## src/rtl/mips_pkg.sv

```systemverilog
// Shared definitions for the 16-bit pipelined MIPS core.
//   WORD_W   : instruction/data word width
//   ADDR_W   : word-address width
//   RESET_PC : program counter value after reset
//   fetch_state_e : instruction-fetch refill FSM states
package mips_pkg;
  localparam int WORD_W = 16;
  localparam int ADDR_W = 16;
  localparam logic [ADDR_W-1:0] RESET_PC = '0;

  typedef enum logic [1:0] {
    IDLE,
    REFILL,
    UPDATE
  } fetch_state_e;
endpackage

```

## src/rtl/icache_array.sv

```systemverilog
// Direct-mapped instruction cache storage: per-line valid bit and tag, plus
// a LINES*LINE_WORDS x WORD_W data array. One combinational read port and
// one synchronous write port (word write during refill, line commit after).
// Ports:
//   clk, rst_n   : clock, async active-low reset (clears valid bits only)
//   rd_index/rd_offset -> rd_valid, rd_tag, rd_data : combinational lookup
//   wr_data_en   : write wr_data into word [wr_index][wr_offset]
//   wr_line_en   : set valid[wr_index] and store wr_tag
module icache_array
  import mips_pkg::*;
#(
  parameter  int LINES      = 8,
  parameter  int LINE_WORDS = 4,
  localparam int IDX_W      = $clog2(LINES),
  localparam int OFF_W      = $clog2(LINE_WORDS),
  localparam int TAG_W      = ADDR_W - IDX_W - OFF_W
) (
  input  logic              clk,
  input  logic              rst_n,
  input  logic [IDX_W-1:0]  rd_index,
  input  logic [OFF_W-1:0]  rd_offset,
  output logic              rd_valid,
  output logic [TAG_W-1:0]  rd_tag,
  output logic [WORD_W-1:0] rd_data,
  input  logic              wr_data_en,
  input  logic              wr_line_en,
  input  logic [IDX_W-1:0]  wr_index,
  input  logic [OFF_W-1:0]  wr_offset,
  input  logic [WORD_W-1:0] wr_data,
  input  logic [TAG_W-1:0]  wr_tag
);
  logic [LINES-1:0]  valid_q;
  logic [TAG_W-1:0]  tag_q  [LINES];
  logic [WORD_W-1:0] data_q [LINES*LINE_WORDS];

  always_ff @(posedge clk or negedge rst_n) begin
    if (!rst_n) begin
      valid_q <= '0;
    end else if (wr_line_en) begin
      valid_q[wr_index] <= 1'b1;
    end
  end

  // Tags and data are guarded by the valid bits, so they carry no reset.
  always_ff @(posedge clk) begin
    if (wr_line_en) begin
      tag_q[wr_index] <= wr_tag;
    end
  end

  always_ff @(posedge clk) begin
    if (wr_data_en) begin
      data_q[{wr_index, wr_offset}] <= wr_data;
    end
  end

  assign rd_valid = valid_q[rd_index];
  assign rd_tag   = tag_q[rd_index];
  assign rd_data  = data_q[{rd_index, rd_offset}];
endmodule

```

## src/rtl/inst_fetch_unit.sv

```systemverilog
// Instruction-fetch front end: program counter, direct-mapped I-cache lookup
// and a word-serial line refill from instruction memory.
// Ports:
//   clk, rst_n          : clock, async active-low reset
//   stall               : hold the PC
//   redirect/redirect_pc: taken branch/jump target (word address)
//   pc_plus1            : PC + 1 (modulo 2^16)
//   instruction         : cached word at the PC
//   hit_fetch           : instruction valid, IF/ID capture enable
//   mem_req/mem_addr    : refill word request and address
//   mem_ack/mem_rdata   : one-cycle refill acknowledge with data
// Build option FETCH_PERF_CNT_EN adds saturating outputs perf_hits
// (cycles with hit_fetch) and perf_misses (refills started).
module inst_fetch_unit
  import mips_pkg::*;
#(
  parameter int LINES      = 8,
  parameter int LINE_WORDS = 4
) (
  input  logic              clk,
  input  logic              rst_n,
  input  logic              stall,
  input  logic              redirect,
  input  logic [ADDR_W-1:0] redirect_pc,
  output logic [ADDR_W-1:0] pc_plus1,
  output logic [WORD_W-1:0] instruction,
  output logic              hit_fetch,
  output logic              mem_req,
  output logic [ADDR_W-1:0] mem_addr,
  input  logic              mem_ack,
  input  logic [WORD_W-1:0] mem_rdata
`ifdef FETCH_PERF_CNT_EN
  ,
  output logic [15:0]       perf_hits,
  output logic [15:0]       perf_misses
`endif
);
  localparam int IDX_W = $clog2(LINES);
  localparam int OFF_W = $clog2(LINE_WORDS);
  localparam int TAG_W = ADDR_W - IDX_W - OFF_W;
  localparam logic [OFF_W-1:0] LAST_WORD = OFF_W'(LINE_WORDS - 1);

  fetch_state_e      state_q, state_d;
  logic [ADDR_W-1:0] pc_q, pc_d;
  logic [OFF_W-1:0]  cnt_q, cnt_d;
  logic              pend_q, pend_d;
  logic [ADDR_W-1:0] pend_pc_q, pend_pc_d;
  logic [ADDR_W-1:0] base_q, base_d;
  logic              wr_data_en, wr_line_en;
  logic              rd_valid;
  logic [TAG_W-1:0]  rd_tag;
  logic              hit;

  icache_array #(
    .LINES      (LINES),
    .LINE_WORDS (LINE_WORDS)
  ) u_icache_array (
    .clk        (clk),
    .rst_n      (rst_n),
    .rd_index   (pc_q[OFF_W +: IDX_W]),
    .rd_offset  (pc_q[OFF_W-1:0]),
    .rd_valid   (rd_valid),
    .rd_tag     (rd_tag),
    .rd_data    (instruction),
    .wr_data_en (wr_data_en),
    .wr_line_en (wr_line_en),
    .wr_index   (base_q[OFF_W +: IDX_W]),
    .wr_offset  (cnt_q),
    .wr_data    (mem_rdata),
    .wr_tag     (base_q[ADDR_W-1 -: TAG_W])
  );

  assign hit       = rd_valid && (rd_tag == pc_q[ADDR_W-1 -: TAG_W]);
  assign hit_fetch = hit && (state_q == IDLE) && !stall;
  assign pc_plus1  = pc_q + 1'b1;
  // Driven straight from the state register so reset drops the request at once.
  assign mem_req   = (state_q == REFILL);
  assign mem_addr  = mem_req ? (base_q | ADDR_W'(cnt_q)) : '0;

  always_comb begin
    state_d    = state_q;
    pc_d       = pc_q;
    cnt_d      = cnt_q;
    pend_d     = pend_q;
    pend_pc_d  = pend_pc_q;
    base_d     = base_q;
    wr_data_en = 1'b0;
    wr_line_en = 1'b0;
    case (state_q)
      IDLE: begin
        if (!hit) begin
          // A taken redirect makes the missing fetch irrelevant: skip the refill.
          if (redirect && !stall) begin
            pc_d = redirect_pc;
          end else begin
            state_d = REFILL;
            cnt_d   = '0;
            base_d  = {pc_q[ADDR_W-1:OFF_W], {OFF_W{1'b0}}};
          end
        end else if (!stall) begin
          pc_d = redirect ? redirect_pc : pc_plus1;
        end
      end
      REFILL: begin
        if (redirect) begin
          pend_d    = 1'b1;
          pend_pc_d = redirect_pc;
        end
        if (mem_ack) begin
          wr_data_en = 1'b1;
          cnt_d      = cnt_q + 1'b1;
          if (cnt_q == LAST_WORD) begin
            state_d = UPDATE;
          end
        end
      end
      UPDATE: begin
        wr_line_en = 1'b1;
        state_d    = IDLE;
        pend_d     = 1'b0;
        // A redirect arriving in this last cycle is the newest target.
        if (redirect) begin
          pc_d = redirect_pc;
        end else if (pend_q) begin
          pc_d = pend_pc_q;
        end
      end
      default: state_d = IDLE;
    endcase
  end

  always_ff @(posedge clk or negedge rst_n) begin
    if (!rst_n) begin
      state_q <= IDLE;
      pc_q    <= RESET_PC;
      cnt_q   <= '0;
      pend_q  <= 1'b0;
    end else begin
      state_q <= state_d;
      pc_q    <= pc_d;
      cnt_q   <= cnt_d;
      pend_q  <= pend_d;
    end
  end

  always_ff @(posedge clk) begin
    base_q    <= base_d;
    pend_pc_q <= pend_pc_d;
  end

`ifdef FETCH_PERF_CNT_EN
  always_ff @(posedge clk or negedge rst_n) begin
    if (!rst_n) begin
      perf_hits   <= '0;
      perf_misses <= '0;
    end else begin
      if (hit_fetch && (perf_hits != 16'hFFFF)) begin
        perf_hits <= perf_hits + 1'b1;
      end
      if ((state_q == IDLE) && (state_d == REFILL) && (perf_misses != 16'hFFFF)) begin
        perf_misses <= perf_misses + 1'b1;
      end
    end
  end
`endif
endmodule

```

## config.mk

```make
export PLATFORM = asap7
export DESIGN_NAME = inst_fetch_unit
export DESIGN_NICKNAME = d
export VERILOG_FILES = /design/src/rtl/mips_pkg.sv /design/src/rtl/icache_array.sv /design/src/rtl/inst_fetch_unit.sv
export SDC_FILE = /design/constraint.sdc
export NUM_CORES = 1
export LEC_CHECK = 0
export ABC_AREA = 1
export BUFFER_PORTS_ARGS = -buffer_cell BUFx3_ASAP7_75t_R
export CAP_MARGIN = 10
export CORE_MARGIN = 1
export CORE_UTILIZATION = 44
export CORNER = BC
export DETAILED_ROUTE_END_ITERATION = 16
export PLACE_DENSITY = 0.68
export SLEW_MARGIN = 20
export SYNTH_ARGS = -nofsm -noshare
export SYNTH_HDL_FRONTEND = slang
export SYNTH_SLANG_ARGS = --single-unit
```

## constraint.sdc

```tcl
# times in ps, capacitances in fF
create_clock -name clk -period 282 [get_ports clk]
set_input_delay 14.1 -clock clk [delete_from_list [all_inputs] [get_ports clk]]
set_output_delay 14.1 -clock clk [all_outputs]
set_load 0.5 [all_outputs]
```

== Word-level counts from Yosys, hierarchy flattened ==
Memory sizes are Yosys's and may differ from the RTL's.
Cells that the tools add are included.

* Order comparisons: 3
* Multiplexer cells: 30
* Reduce and logical (&&, ||, !) cells: 16
* Add/subtract/negate cells: 2
* Eq/ne operators: 12
* Bitwise logic cells: 4

{| class="wikitable"
|+ Operators by type and width
! cell !! number
|-
| $mux W16 || 7
|-
| $pmux W16 S2 || 1
|-
| $add A16 B1 Y16 const B || 1
|-
| $or A16 B2 Y16 || 1
|-
| $mux W2 || 7
|-
| $reduce_and A4 Y1 || 3
|-
| $eq A11 B11 Y1 || 1
|-
| $mux W1 || 10
|-
| $lt A3 B4 Y1 const B || 2
|-
| $or A8 B8 Y8 || 1
|-
| $pmux W2 S2 || 2
|-
| $ne A2 B2 Y1 const B || 3
|-
| $ne A3 B3 Y1 const B || 2
|-
| $reduce_bool A2 Y1 || 3
|-
| $logic_and A1 B1 Y1 || 5
|-
| $eq A2 B2 Y1 const B || 2
|-
| $ne A2 B1 Y1 const B || 2
|-
| $reduce_and A2 Y1 || 2
|-
| $bmux W1 S3 || 1
|-
| $demux W1 S3 || 1
|-
| $ge A3 B1 Y1 const B || 1
|-
| $ne A3 B2 Y1 const B || 1
|-
| $reduce_and A3 Y1 || 1
|-
| $add A2 B1 Y2 const B || 1
|-
| other kinds (5) || 6
|}

* RAM bits: 600
* Word-level logic and storage cells: 76
* Input port bits: 37
* Flip-flop bits (word level): 59
* Memories kept: 2

{| class="wikitable"
|+ Memories
! name !! depth !! width !! read ports !! clocked after memory_dff !! wr ports !! line !! RTL
|-
| u_icache_array.data_q || 32 || 16 || 1 || 0 || 1 || icache_array.sv:34 || <nowiki>logic [WORD_W-1:0] data_q [LINES*LINE_WORDS];</nowiki>
|-
| u_icache_array.tag_q || 8 || 11 || 1 || 0 || 1 || icache_array.sv:33 || <nowiki>logic [TAG_W-1:0] tag_q [LINES];</nowiki>
|}

== Longest topological paths before layout ==
Gate-level depths: netlist (run 1).

* Depth after elaboration: 5
* Gate-level depth with buffers: 18
* Gate-level depth less buffers: 15

== Modules after synthesis ==
A second synthesis (run 1) with hierarchy kept.

* Cell total of the unflattened synthesis: 4305
* Area total of the unflattened synthesis: 509.586 um^2

{| class="wikitable"
|+ By module, submodules not included
! module !! instances !! cells an instance !! seq. area each (um^2) !! area an instance (um^2)
|-
| icache_array || 1 || 3823 || 177.993 || 451.645
|-
| inst_fetch_unit || 1 || 482 || 16.709 || 57.941
|}

== Worst setup path before layout (run 1) ==
No wires, ideal clock.

* Path type: reg2reg
* Start: register pc_q[3]
* End: register pc_q[0]
* Cell stages (with the launch flop): 17
* Period minus slack after synthesis: 303.2 ps
* Path buffers: 4
* Path slack: -21.2 ps
* Data arrival time: 288.1 ps
* Cells stage by stage: DFFASRHQNx1 BUFx6f BUFx6f BUFx4f OAI21x1 AOI21x1 OAI21x1 NAND2x1 NOR2x1 NAND2x1 NOR2x2 NAND2x2 NOR3x2 NOR2x2 INVx3 BUFx6f OAI21x1

* Cells in the longest elaborated chain, start to end: 5

{| class="wikitable"
|+ Ends and longest elaborated chain
! what !! line !! RTL
|-
| start, declared || inst_fetch_unit.sv:44 || <nowiki>logic [ADDR_W-1:0] pc_q, pc_d;</nowiki>
|-
| start signal, assigned || inst_fetch_unit.sv:140 || <nowiki>pc_q <= pc_d;</nowiki>
|-
| $mem_v2 Z8 W11 / $bmux W1 S3 (equally long branches) || n/a ||
|-
| $eq A11 B11 Y1 / $mux W1 (equally long branches) || inst_fetch_unit.sv:73, icache_array.sv:57 ||
|-
| $logic_and A1 B1 Y1 * || inst_fetch_unit.sv:73 || <nowiki>assign hit = rd_valid && (rd_tag == pc_q[ADDR_W-1 -: TAG_W]);</nowiki>
|-
| $ne A3 B2 Y1 (no source line) (tied with other cells) || n/a ||
|-
| $reduce_and A4 Y1 (no source line) / $pmux W16 S2 (equally long branches) || n/a ||
|}

Mark *: on every way between the ends. The rest lies on a longest branch, timed or not. The select of a mux whose other input is x is not followed.
A chain may end at the register's enable or synchronous reset.

== Worst setup path in the final report (run 1) ==
* Start: register pc_q[0]
* End: output instruction[12]

* Cells in the longest elaborated chain, start to end: 1

{| class="wikitable"
|+ Ends and longest elaborated chain
! what !! line !! RTL
|-
| $mem_v2 Z32 W16 || n/a ||
|-
| end, declared || inst_fetch_unit.sv:26 || <nowiki>output logic [WORD_W-1:0] instruction,</nowiki>
|}

Every way passes these cells.

==> results.sh, run 1 <==
export IMPL_synthToLayoutAreaGrowth_pct=12.8
export IMPL_worst_pin_slew_ps=145
export IMPL_path_depth=11
export IMPL_route_vias_total=34740
export IMPL_path_clk_slew_ps=17
export IMPL_drtPass1Iterations=4
export IMPL_finalPower_w=0.0196
export IMPL_multi_input_area_um2=239
export IMPL_syn_inst=3909
export IMPL_regArea_um2=195
export IMPL_crit_path_end="instruction[12]"
export IMPL_ys_types=32
export IMPL_die_area_mm2=0.00122
export IMPL_cts_sinks=659
export IMPL_setup_viol=60
export IMPL_rows=121
export IMPL_final_cell_count_no_fill=4553
export IMPL_drive_gt1_frac=0.257
export IMPL_r2r_cells=18
export IMPL_utilization=0.502
export IMPL_n_antenna_cell=0
export IMPL_critical_path_buf_inv_count=6
export IMPL_worst_path_largest_cell_delay_ps=44
export IMPL_start_util=0.445
export IMPL_drt_iter0_drc=829
export IMPL_fillers=5475
export IMPL_fin_tns_setup_ps=-2377
export IMPL_power_leakage_nw=333
export IMPL_io_buffers=86
export IMPL_finalHoldViolCount=0
export IMPL_status="finished, violations left"
export IMPL_gp_congestion=0.559
export IMPL_crit_chain="BUFx6f, BUFx12f, INVx8, NOR2x2, BUFx12f, BUFx6f, AO221x1, OA211x2, OA21x2, AO21x1, BUFx3"
export IMPL_synth_seq_area_share=0.407
export IMPL_track_usage=0.113
export IMPL_cap_violations=0
export IMPL_clkLatencyLatePin_ps=77
export IMPL_root_buffer="BUFx8"
export IMPL_critPathSlowestCell="DFFASRHQNx1"
export IMPL_whs_ps=5.50
export IMPL_wirelength_um=11900
export IMPL_hold_path_class="input port to flip-flop"
export IMPL_cts_path_max_buffers=3
export IMPL_via_per_inst=7.63
export IMPL_final_cell_mix="DFFHQNx1 (630), AO21x1 (604), NOR2x1 (573)"
export IMPL_timing_rr_end="pc_q[14]"
export IMPL_worst_setup_path_start_kind="flip-flop"
export IMPL_htreeDepth=2
export IMPL_ys_ff_latch=659
export IMPL_cts_tree="done"
export IMPL_dr_wl_m3_um=5880
export IMPL_dp_cells=4232
export IMPL_critical_path_class="flip-flop to output port"
export IMPL_cts_made_buffers=36
export IMPL_wl_m2_um=4550
export IMPL_critPathArrivalTime_ps=339
export IMPL_fin_ws_ps=-71.3
export IMPL_maxSlewViolCount=0
export IMPL_relSlewSlack=0.546
export IMPL_dpl_hpwl_um=7650
export IMPL_fp_dieW_um=35.0
export IMPL_ant_nets=0
export IMPL_grt_max_degree=42
export IMPL_synth_area_um2=479
export IMPL_post_route_period_util=1.25
export IMPL_drt_wirelength_per_cell_um=2.61
export IMPL_irDropWorstVdd_mv=9.44
export IMPL_setup_worst_path_start="pc_q[0]"
export IMPL_failed_checks="negative setup slack"
export IMPL_gr_total_overflow=0
export IMPL_clock_skew_final_ps=10.9
export IMPL_cp_top_family="buffers and inverters"
export IMPL_min_period_ps=353
export IMPL_cp_required_ps=268
export IMPL_fmax_mhz=2830
export IMPL_grt_pass1_vias=29603
export IMPL_wl_m4_um=1310
export IMPL_reg2reg_from="pc_q[2]"
export IMPL_path_max_fanout=7
export IMPL_core_area_mm2=0.00108
export IMPL_io_pins=87
export IMPL_rsz0062_at_grt="true"
export IMPL_postSynthAreaPerCell_um2=0.122
export IMPL_grt_pass1_wl_um=17300
export IMPL_layout_commonest_cell="DFFHQNx1"
export IMPL_fin_nets=4261
export IMPL_end_kind="output port"
export IMPL_cellPowerDensity_mw_per_mm2=36300
export IMPL_drc_errors=0
export IMPL_r2r_slack_ps=-40
export IMPL_yosys_warnings=1
export IMPL_die_h_um=35.0
## state kept, by name, indices dropped and copies added, names as in the netlist
name / flops
u_icache_array.valid_q: 8
pc_q: 16
state_q: 2
cnt_q: 2
u_icache_array.data_q: 512
pend_q: 1
u_icache_array.tag_q: 88
pend_pc_q: 16
base_q: 14
## routing by layer
layer  vias to the layer above  share of wire  GRT usage
M3                        2035           0.49      0.235
M2                       19299           0.38      0.279
M4                         132           0.11     0.0199
M1                       13274              -          -
M6                           0              0          0
M5                           0          0.013     0.0125
M7                           -              0          0
## synth_stat cells
cell	number	share of area
AOI221x1	3	0.0013
BUFx6f	9	0.0027
DFFHQNx1	630	0.38
OA211x2	32	0.0078
BUFx4	1	0.00021
OAI21x1	152	0.037
NAND2x2	1	0.00030
BUFx4f	2	0.00049
OR2x2	8	0.0015
BUFx2	297	0.045
DFFASRHQNx1	29	0.023
AOI21x1	101	0.025
TIEHIx1	1	0.000091
AND2x2	19	0.0035
INVx3	1	0.00015
NAND2x1	369	0.067
AOI22x1	3	0.00091
XOR2x2	11	0.0037
BUFx12f	1	0.00055
NOR2x2	4	0.0012
NOR3x1	3	0.0010
NOR3x2	2	0.0012
NOR2x1	579	0.11
INVx4	1	0.00018
AO21x1	605	0.11
INVx2	2	0.00024
INVx1	493	0.045
BUFx3	9	0.0016
OA21x2	357	0.076
AO221x1	129	0.039
NAND3x1	22	0.0074
AND3x1	33	0.0060
## worst reg2reg max path, stage delays in order, from the launching register on
cell and delay, ps:
DFFASRHQNx1 49, BUFx6f 23, INVx8 14, BUFx12f 17
NOR2x1 11, OAI21x1 14, NAND2x1 10, NOR2x1 9
OAI21x1 12, NAND2x1 14, NOR2x1 10, NAND2x1 14
NOR3x2 15, BUFx3 17, BUFx4f 14, OAI21x1 20
BUFx6f 23, OAI21x1 11, OAI21x1 7
## area by class of cell
| cell class | count | area share |
|---|---|---|
| Clock buffer | 56 | 0.0264 |
| Clock inverter | 8 | 0.00373 |
| Timing Repair Buffer | 565 | 0.107 |
| Inverter | 497 | 0.0411 |
| Timing Repair inverter | 1 | 0.000216 |
| Tie cell | 29 | 0.00235 |
| Tap cell | 303 | 0.0164 |
| Multi-Input combinational cell | 2435 | 0.443 |
| Sequential cell | 659 | 0.361 |
## kinds of logic (layout without fill, tap and decap cells)
group           count (synthesis)  in the layout  share of synthesized area
compound gates               1382           1382                      0.298
simple gates                 1040           1042                      0.195
buf+inv                       816           1127                     0.0965
flops                         659            659                      0.407
xor+xnor                       11             11                    0.00369
other cells                     1             29                  0.0000914
## through the flow
stage	setup slack (ps)	instance area, µm²
final	-71.3	540
after global routing	-82.5	540
after CTS	-65.4	537
after detailed placement	-15.1	496
after global placement	-12.7	496
after floorplan	-17.9	480
## power by group
| group | internal (W) | leakage [nW] | switching [W] | total (W) |
|---|---|---|---|---|
| clock network | 0.00144 | 15.1 | 0.00134 | 0.00279 |
| registers | 0.00634 | 99.1 | 0.000838 | 0.00718 |
| logic | 0.00487 | 219 | 0.00477 | 0.00964 |
| total | 0.0127 | 333 | 0.00696 | 0.0196 |
## worst min-delay path by stage
stage	startpoint	to	slack (ps)	cells past startpoint
after floorplan	rst_n	cnt_q[0]	-3	0
after global placement	rst_n	u_icache_array.valid_q[6]	23	1
after detailed placement	rst_n	u_icache_array.valid_q[6]	22	1
after CTS	mem_rdata[7]	u_icache_array.data_q[10][7]	0.3	6
after global routing	mem_rdata[10]	u_icache_array.data_q[4][10]	4	5
final	mem_rdata[14]	u_icache_array.data_q[21][14]	5	5
## timing repair
action                                 CTS  global route
setup endpoints to repair               46            60
pin swaps                               23            32
setup buffers                           42            15
hold buffers                           172             0
resized for setup                      132            30
endpoints found under the hold margin  274             0
cloned                                  29             7
Power figures use the tool's default switching activity.
==> run 2, diff against run 1 <==
--- a/config.mk
+++ b/config.mk
@@ -11,8 +11,10 @@
 export CORE_MARGIN = 1
 export CORE_UTILIZATION = 44
 export CORNER = BC
+export CTS_BUF_LIST = BUFx8_ASAP7_75t_R
 export DETAILED_ROUTE_END_ITERATION = 16
 export PLACE_DENSITY = 0.68
+export RECOVER_POWER = 50
 export SLEW_MARGIN = 20
 export SYNTH_ARGS = -nofsm -noshare
 export SYNTH_HDL_FRONTEND = slang
==> run 2 against run 1 <==
The run still ends with negative setup slack unresolved. Routed wire length rose by 1.0%. Register-to-register slack got worse by 2 ps. Sequential share of layout area barely moved. First-iteration DRC count fell by 15%. Cell count increased by 1.3%. Final area about the same. Non-clock buffer count fell by 17. Fmax increased by 1.1%. Critical path depth down 2. Sequential cell count did not move. Global-route usage up 0.15 points. Combinational power decreased by 0.5%. Critical path type unchanged. Largest power group unchanged. Highest routed layer unchanged.
==> results.sh, run 2 (synthesized netlist as in run 1, its figures left out) <==
export IMPL_worst_setup_path_start_kind="flip-flop"
export IMPL_final_cell_mix="DFFHQNx1 (630), AO21x1 (604), NOR2x1 (575)"
export IMPL_failed_checks="negative setup slack"
export IMPL_power_leakage_nw=328
export IMPL_path_max_fanout=21
export IMPL_postPlaceCellArea_um2=496
export IMPL_rows=121
export IMPL_gp_congestion=0.559
export IMPL_grt_pass1_wl_um=17500
export IMPL_reg_top3="u_icache_array.data_q: 512 flops, u_icache_array.tag_q: 88 flops"
export IMPL_cap_violations=0
export IMPL_dpl_hpwl_um=7650
export IMPL_htreeDepth=3
export IMPL_largest_reg_flops=512
export IMPL_rsz0062_at_grt="true"
export IMPL_fin_nets=4286
export IMPL_critical_path_class="flip-flop to output port"
export IMPL_irDropWorstVdd_mv=8.78
export IMPL_grt_max_degree=42
export IMPL_status="finished, violations left"
export IMPL_synthToLayoutAreaGrowth_pct=12.7
export IMPL_io_buffers=86
export IMPL_reg2reg_from="pc_q[2]"
export IMPL_via_per_inst=7.64
export IMPL_cp_required_ps=268
export IMPL_drive_gt1_frac=0.258
export IMPL_r2r_cells=18
export IMPL_top_register="u_icache_array.data_q"
export IMPL_cellPowerDensity_mw_per_mm2=36600
export IMPL_track_usage=0.114
export IMPL_fmax_mhz=2860
export IMPL_cts_made_buffers=79
export IMPL_n_antenna_cell=0
export IMPL_grt_pass1_vias=29889
export IMPL_worst_path_largest_cell_delay_ps=47
export IMPL_clkLatencyLatePin_ps=72
export IMPL_cp_top_family="compound AO/OA/AOI/OAI gates"
export IMPL_min_period_ps=350
export IMPL_route_vias_total=35223
export IMPL_drt_wirelength_per_cell_um=2.61
export IMPL_drtPass1Iterations=6
export IMPL_critical_path_buf_inv_count=4
export IMPL_path_clk_slew_ps=12
export IMPL_clock_skew_final_ps=5.41
export IMPL_gr_total_overflow=0
export IMPL_start_util=0.445
export IMPL_layout_commonest_cell="DFFHQNx1"
export IMPL_finalHoldViolCount=0
export IMPL_post_route_period_util=1.24
export IMPL_hold_path_depth=5
export IMPL_setup_viol=58
export IMPL_core_area_mm2=0.00108
export IMPL_fp_dieW_um=35.0
export IMPL_maxSlewViolCount=0
export IMPL_whs_endpoint="u_icache_array.data_q[17][11]"
export IMPL_crit_chain="BUFx2, BUFx12f, BUFx12f, AO21x1, AO221x1, OA211x2, OA21x2, AO21x1, BUFx3"
export IMPL_cts_tree="done"
export IMPL_die_area_mm2=0.00122
export IMPL_relSlewSlack=0.525
export IMPL_wirelength_um=12000
export IMPL_critPathSlowestCell="DFFASRHQNx1"
export IMPL_holdCritStartpoint="mem_rdata[11]"
export IMPL_ant_nets=0
export IMPL_worst_pin_slew_ps=152
export IMPL_r2r_slack_ps=-42
export IMPL_drc_errors=0
export IMPL_end_kind="output port"
export IMPL_cts_sinks=659
export IMPL_critPathArrivalTime_ps=336
export IMPL_fin_ws_ps=-67.6
export IMPL_drt_iter0_drc=706
export IMPL_fin_tns_setup_ps=-2270
export IMPL_die_h_um=35.0
export IMPL_cts_path_max_buffers=3
export IMPL_root_buffer="BUFx8"
export IMPL_timing_rr_end="pc_q[15]"
export IMPL_fin_area_um2=539
export IMPL_hold_path_class="input port to flip-flop"
export IMPL_io_pins=87
export IMPL_whs_ps=5.87
-- run 2: cell types whose count changed in the layout (fill, tap and decap cells not counted), sizes merged --
cell | before | now
BUF | 621 | 647
CKINVDC | 4 | 1
INV | 502 | 541
NOR2 | 585 | 583
-- run 2: worst min-delay path, delay by kind of cell --
| family | cells | cell delay [ps] |
|---|---|---|
| compound gates | 1 | 18 |
| buf+inv | 4 | 56 |
-- run 2: where the power goes --
group	total, W	internal, W	switching (W)
Sequential	0.00720	0.00636	0.000839
Clock	0.00297	0.00162	0.00135
Combinational	0.00959	0.00483	0.00476
Total	0.0198	0.0128	0.00694
-- run 2: per-stage QoR --
step                      utilization  setup WS, ps  instances  power, W
after floorplan                     -         -17.9       3937    0.0145
after global placement          0.461         -12.7       4232    0.0160
after detailed placement        0.461         -15.1       4232    0.0161
after CTS                       0.500         -60.8       4591    0.0196
after global routing            0.501         -75.8       4613    0.0203
final                           0.501         -67.6       4613    0.0198
-- run 2: area by class of cell --
class | instances | area (µm²)
timing repair buffer | 548 | 54.3
timing repair inverter | 2 | 0.190
tap | 303 | 8.84
fill | 5562 | 537
clock inverter | 43 | 2.55
clock buffer | 99 | 17.3
inverter | 497 | 22.1
tie | 29 | 1.27
sequential | 659 | 195
multi-input combinational | 2433 | 238
-- run 2: how the worst max path moves through the flow --
stage                  from               to  slack (ps)  depth (start not counted)
floorplan           pc_q[2]         pc_q[10]         -18                         18
global placement    pc_q[2]          pc_q[2]         -13                         18
detailed placement  pc_q[2]          pc_q[2]         -15                         16
CTS                 pc_q[2]        hit_fetch         -61                         14
global route        pc_q[0]   instruction[4]         -76                         13
finish              pc_q[2]  instruction[12]         -68                          9
-- run 2: repair_timing --
action | in CTS | in global routing
cloned | 24 | 10
hold buffers | 156 | 0
endpoints found under the hold margin | 249 | 0
pin swaps | 34 | 31
resized for setup | 116 | 29
setup buffers | 41 | 13
setup endpoints to repair | 45 | 60
-- run 2: per-layer routing --
layer,vias up,GRT usage,routed length (µm)
M1,13360,-,-
M2,19582,0.282,4590
M3,2079,0.234,5860
M4,202,0.0226,1360
M5,0,0.0160,208
M6,0,0,0
M7,-,0,0
==> run 3, diff against run 2 <==
--- a/config.mk
+++ b/config.mk
@@ -8,7 +8,7 @@
 export ABC_AREA = 1
 export BUFFER_PORTS_ARGS = -buffer_cell BUFx3_ASAP7_75t_R
 export CAP_MARGIN = 10
-export CORE_MARGIN = 1
+export CORE_MARGIN = 1.5
 export CORE_UTILIZATION = 44
 export CORNER = BC
 export CTS_BUF_LIST = BUFx8_ASAP7_75t_R
@@ -18,4 +18,6 @@
 export SLEW_MARGIN = 20
 export SYNTH_ARGS = -nofsm -noshare
 export SYNTH_HDL_FRONTEND = slang
+export SYNTH_HIERARCHICAL = 1
+export SYNTH_MINIMUM_KEEP_SIZE = 0
 export SYNTH_SLANG_ARGS = --single-unit
==> run 3 against run 2 <==
The flow still finishes with violations (negative setup slack). Final area rose by 7.1%. First-iteration DRC count fell by 3.0%. Register-to-register slack got worse by 22 ps. Non-clock buffer count rose by 12. Sequential cell count did not move. Worst setup slack got worse by 8.4 ps.
==> results.sh, run 3 <==
export IMPL_end_kind="output port"
export IMPL_core_area_mm2=0.00115
export IMPL_min_period_ps=358
export IMPL_finalHoldViolCount=0
export IMPL_synthArstFlopShare=0.0440
export IMPL_synth_top_area_frac=0.361
export IMPL_grt_max_degree=39
export IMPL_path_clk_slew_ps=12
export IMPL_fp_dieW_um=37.0
export IMPL_cap_violations=0
export IMPL_track_usage=0.0987
export IMPL_synth_common_cells="NAND2x1 (673), AO21x1 (649), DFFHQNx1 (630)"
export IMPL_synth_area_um2=510
export IMPL_drc_errors=0
export IMPL_drive_gt1_frac=0.197
export IMPL_wl_m2_um=4590
export IMPL_synth_top_area_cell="DFFHQNx1"
export IMPL_post_route_period_util=1.27
export IMPL_status="finished, violations left"
export IMPL_clkLatencyLatePin_ps=72
export IMPL_htreeDepth=3
export IMPL_setup_viol=68
export IMPL_reg2reg_from="pc_q[3]"
export IMPL_final_cell_mix="AO21x1 (649), NAND2x1 (632), DFFHQNx1 (630)"
export IMPL_ys_types=34
export IMPL_critical_path_class="flip-flop to output port"
export IMPL_io_pins=87
export IMPL_synth_seq_area_share=0.382
export IMPL_maxSlewViolCount=0
export IMPL_r2r_cells=20
export IMPL_rsz0062_at_grt="true"
export IMPL_yosys_warnings=33
export IMPL_r2r_slack_ps=-64
export IMPL_io_buffers=86
export IMPL_grt_pass1_vias=31938
export IMPL_root_buffer="BUFx8"
export IMPL_worst_setup_path_start_kind="flip-flop"
export IMPL_critPathArrivalTime_ps=344
export IMPL_die_h_um=37.0
export IMPL_whs_ps=7.94
export IMPL_grt_pass1_wl_um=17300
export IMPL_cts_path_max_buffers=3
export IMPL_ant_nets=0
export IMPL_fmax_mhz=2790
export IMPL_drt_iter0_drc=685
export IMPL_path_max_fanout=8
export IMPL_largest_reg_flops=512
export IMPL_fin_ws_ps=-76.0
export IMPL_holdCritStartpoint="mem_rdata[2]"
export IMPL_gp_congestion=0.568
export IMPL_cellPowerDensity_mw_per_mm2=34000
export IMPL_cp_required_ps=268
export IMPL_syn_inst=4305
export IMPL_relSlewSlack=0.523
export IMPL_cts_sinks=659
export IMPL_whs_endpoint="u_icache_array/data_q[1][2]"
export IMPL_clock_skew_final_ps=5.15
export IMPL_rows=125
export IMPL_power_leakage_nw=369
export IMPL_layout_commonest_cell="AO21x1"
export IMPL_via_per_inst=7.12
export IMPL_ys_ff_latch=659
export IMPL_gr_total_overflow=0
export IMPL_n_antenna_cell=0
export IMPL_top_register="u_icache_array/data_q"
export IMPL_cts_made_buffers=80
export IMPL_synthToLayoutAreaGrowth_pct=13.3
export IMPL_synth_area_leaders="DFFHQNx1 (36%), NAND2x1 (12%), AO21x1 (11%), NOR2x1 (10%), AOI21x1 (7.4%)"
export IMPL_wl_m4_um=860
export IMPL_yosysMostFrequentCell="NAND2x1"
export IMPL_postSynthAreaPerCell_um2=0.118
export IMPL_route_vias_total=35847
export IMPL_dpl_hpwl_um=7220
export IMPL_fin_nets=4698
export IMPL_drtPass1Iterations=4
export IMPL_wirelength_um=11400
export IMPL_drt_wirelength_per_cell_um=2.26
export IMPL_hold_path_depth=6
export IMPL_dr_wl_m3_um=5670
export IMPL_reg_top3="u_icache_array/data_q: 512 flops, u_icache_array/tag_q: 88 flops"
export IMPL_worst_pin_slew_ps=152
export IMPL_hold_path_class="input port to flip-flop"
export IMPL_start_util=0.445
export IMPL_die_area_mm2=0.00137
export IMPL_synthFlopType="DFFHQNx1"
export IMPL_cts_tree="done"
export IMPL_irDropWorstVdd_mv=10.7
export IMPL_failed_checks="negative setup slack"
export IMPL_fin_tns_setup_ps=-2388
export IMPL_timing_rr_end="pc_q[10]"
-- run 3: cell count changes in the layout (fill, tap and decap cells not counted), moves of 13 or more --
cell / delta
OA211x2: -26
BUFx12f: +17
AOI21x1: +223
AO221x1: -129
BUFx6f: +14
NAND2x2: +40
OA21x2: -245
NAND2x1: +266
AO21x1: +45
INVx1: +103
OAI21x1: +82
NOR2x1: +13
-- run 3: power by group --
part           leakage, nW  switching [W]  internal, W
Sequential             103       0.000604      0.00610
Clock                 16.0        0.00133      0.00160
Combinational          250        0.00557      0.00440
-- run 3: critical path, cell delays in order (launching register included) --
cell	delay (ps)
DFFASRHQNx1	50
INVx3	21
INVx6	13
BUFx6f	17
AO21x1	15
AO21x1	16
OA21x2	13
OAI21x1	12
BUFx3	15
OAI22x1	9
NOR2x1	15
NAND2x2	11
NOR3x2	13
BUFx6f	13
AND3x1	18
BUFx3	13
-- run 3: timing repair --
action / CTS / global route
setup endpoints to repair: 59 / 57
pin swaps: 130 / 35
hold buffers: 167 / 0
hold endpoints to repair: 128 / 0
setup buffers: 58 / 32
resized for setup: 256 / 30
cloned: 34 / 1
-- run 3: layer usage --
| layer | global-route usage | vias to the layer above | share of wire |
|---|---|---|---|
| M7 | 0 | - | 0 |
| M6 | 0 | 2 | 0 |
| M5 | 0.0169 | 4 | 0.024 |
| M4 | 0.0172 | 249 | 0.075 |
| M3 | 0.206 | 1609 | 0.50 |
| M2 | 0.237 | 19858 | 0.40 |
| M1 | - | 14125 | - |
-- run 3: metrics by stage --
step,total power (W),instances,instance area [µm²],utilization,setup WS (ps)
floorplan,0.0141,4332,512,-,-33.6
global placement,0.0152,4603,521,0.455,-34.6
detailed placement,0.0153,4603,521,0.455,-37.4
CTS,0.0194,5004,575,0.501,-81.3
global route,0.0202,5034,578,0.504,-90.2
finish,0.0196,5034,578,0.504,-76.0
-- run 3: logic make-up after synthesis --
family | synth area share
simple gates | 0.242
flops | 0.382
other cells | 0.000172
xor+xnor | 0.00535
compound gates | 0.264
buf+inv | 0.107
-- run 3: layout make-up --
cell class / count / area [µm²]
fillers: 5910 / 569
multi-input cells: 2724 / 265
flip-flops and latches: 659 / 195
repair buffers: 560 / 60.4
inverters: 600 / 26.8
clock buffers: 98 / 17.1
well taps: 313 / 9.13
clock inverters: 44 / 2.25
tie cells: 29 / 1.27
repair inverters: 7 / 0.846
-- run 3: worst max-delay path by stage --
stage	slack, ps	cells past startpoint	to	start
after floorplan	-34	18	pc_q[6]	pc_q[2]
after global placement	-35	16	cnt_q[0]	pc_q[3]
after detailed placement	-37	16	cnt_q[0]	pc_q[3]
after CTS	-81	15	hit_fetch	pc_q[3]
after global routing	-90	15	hit_fetch	pc_q[3]
final	-76	15	hit_fetch	pc_q[3]
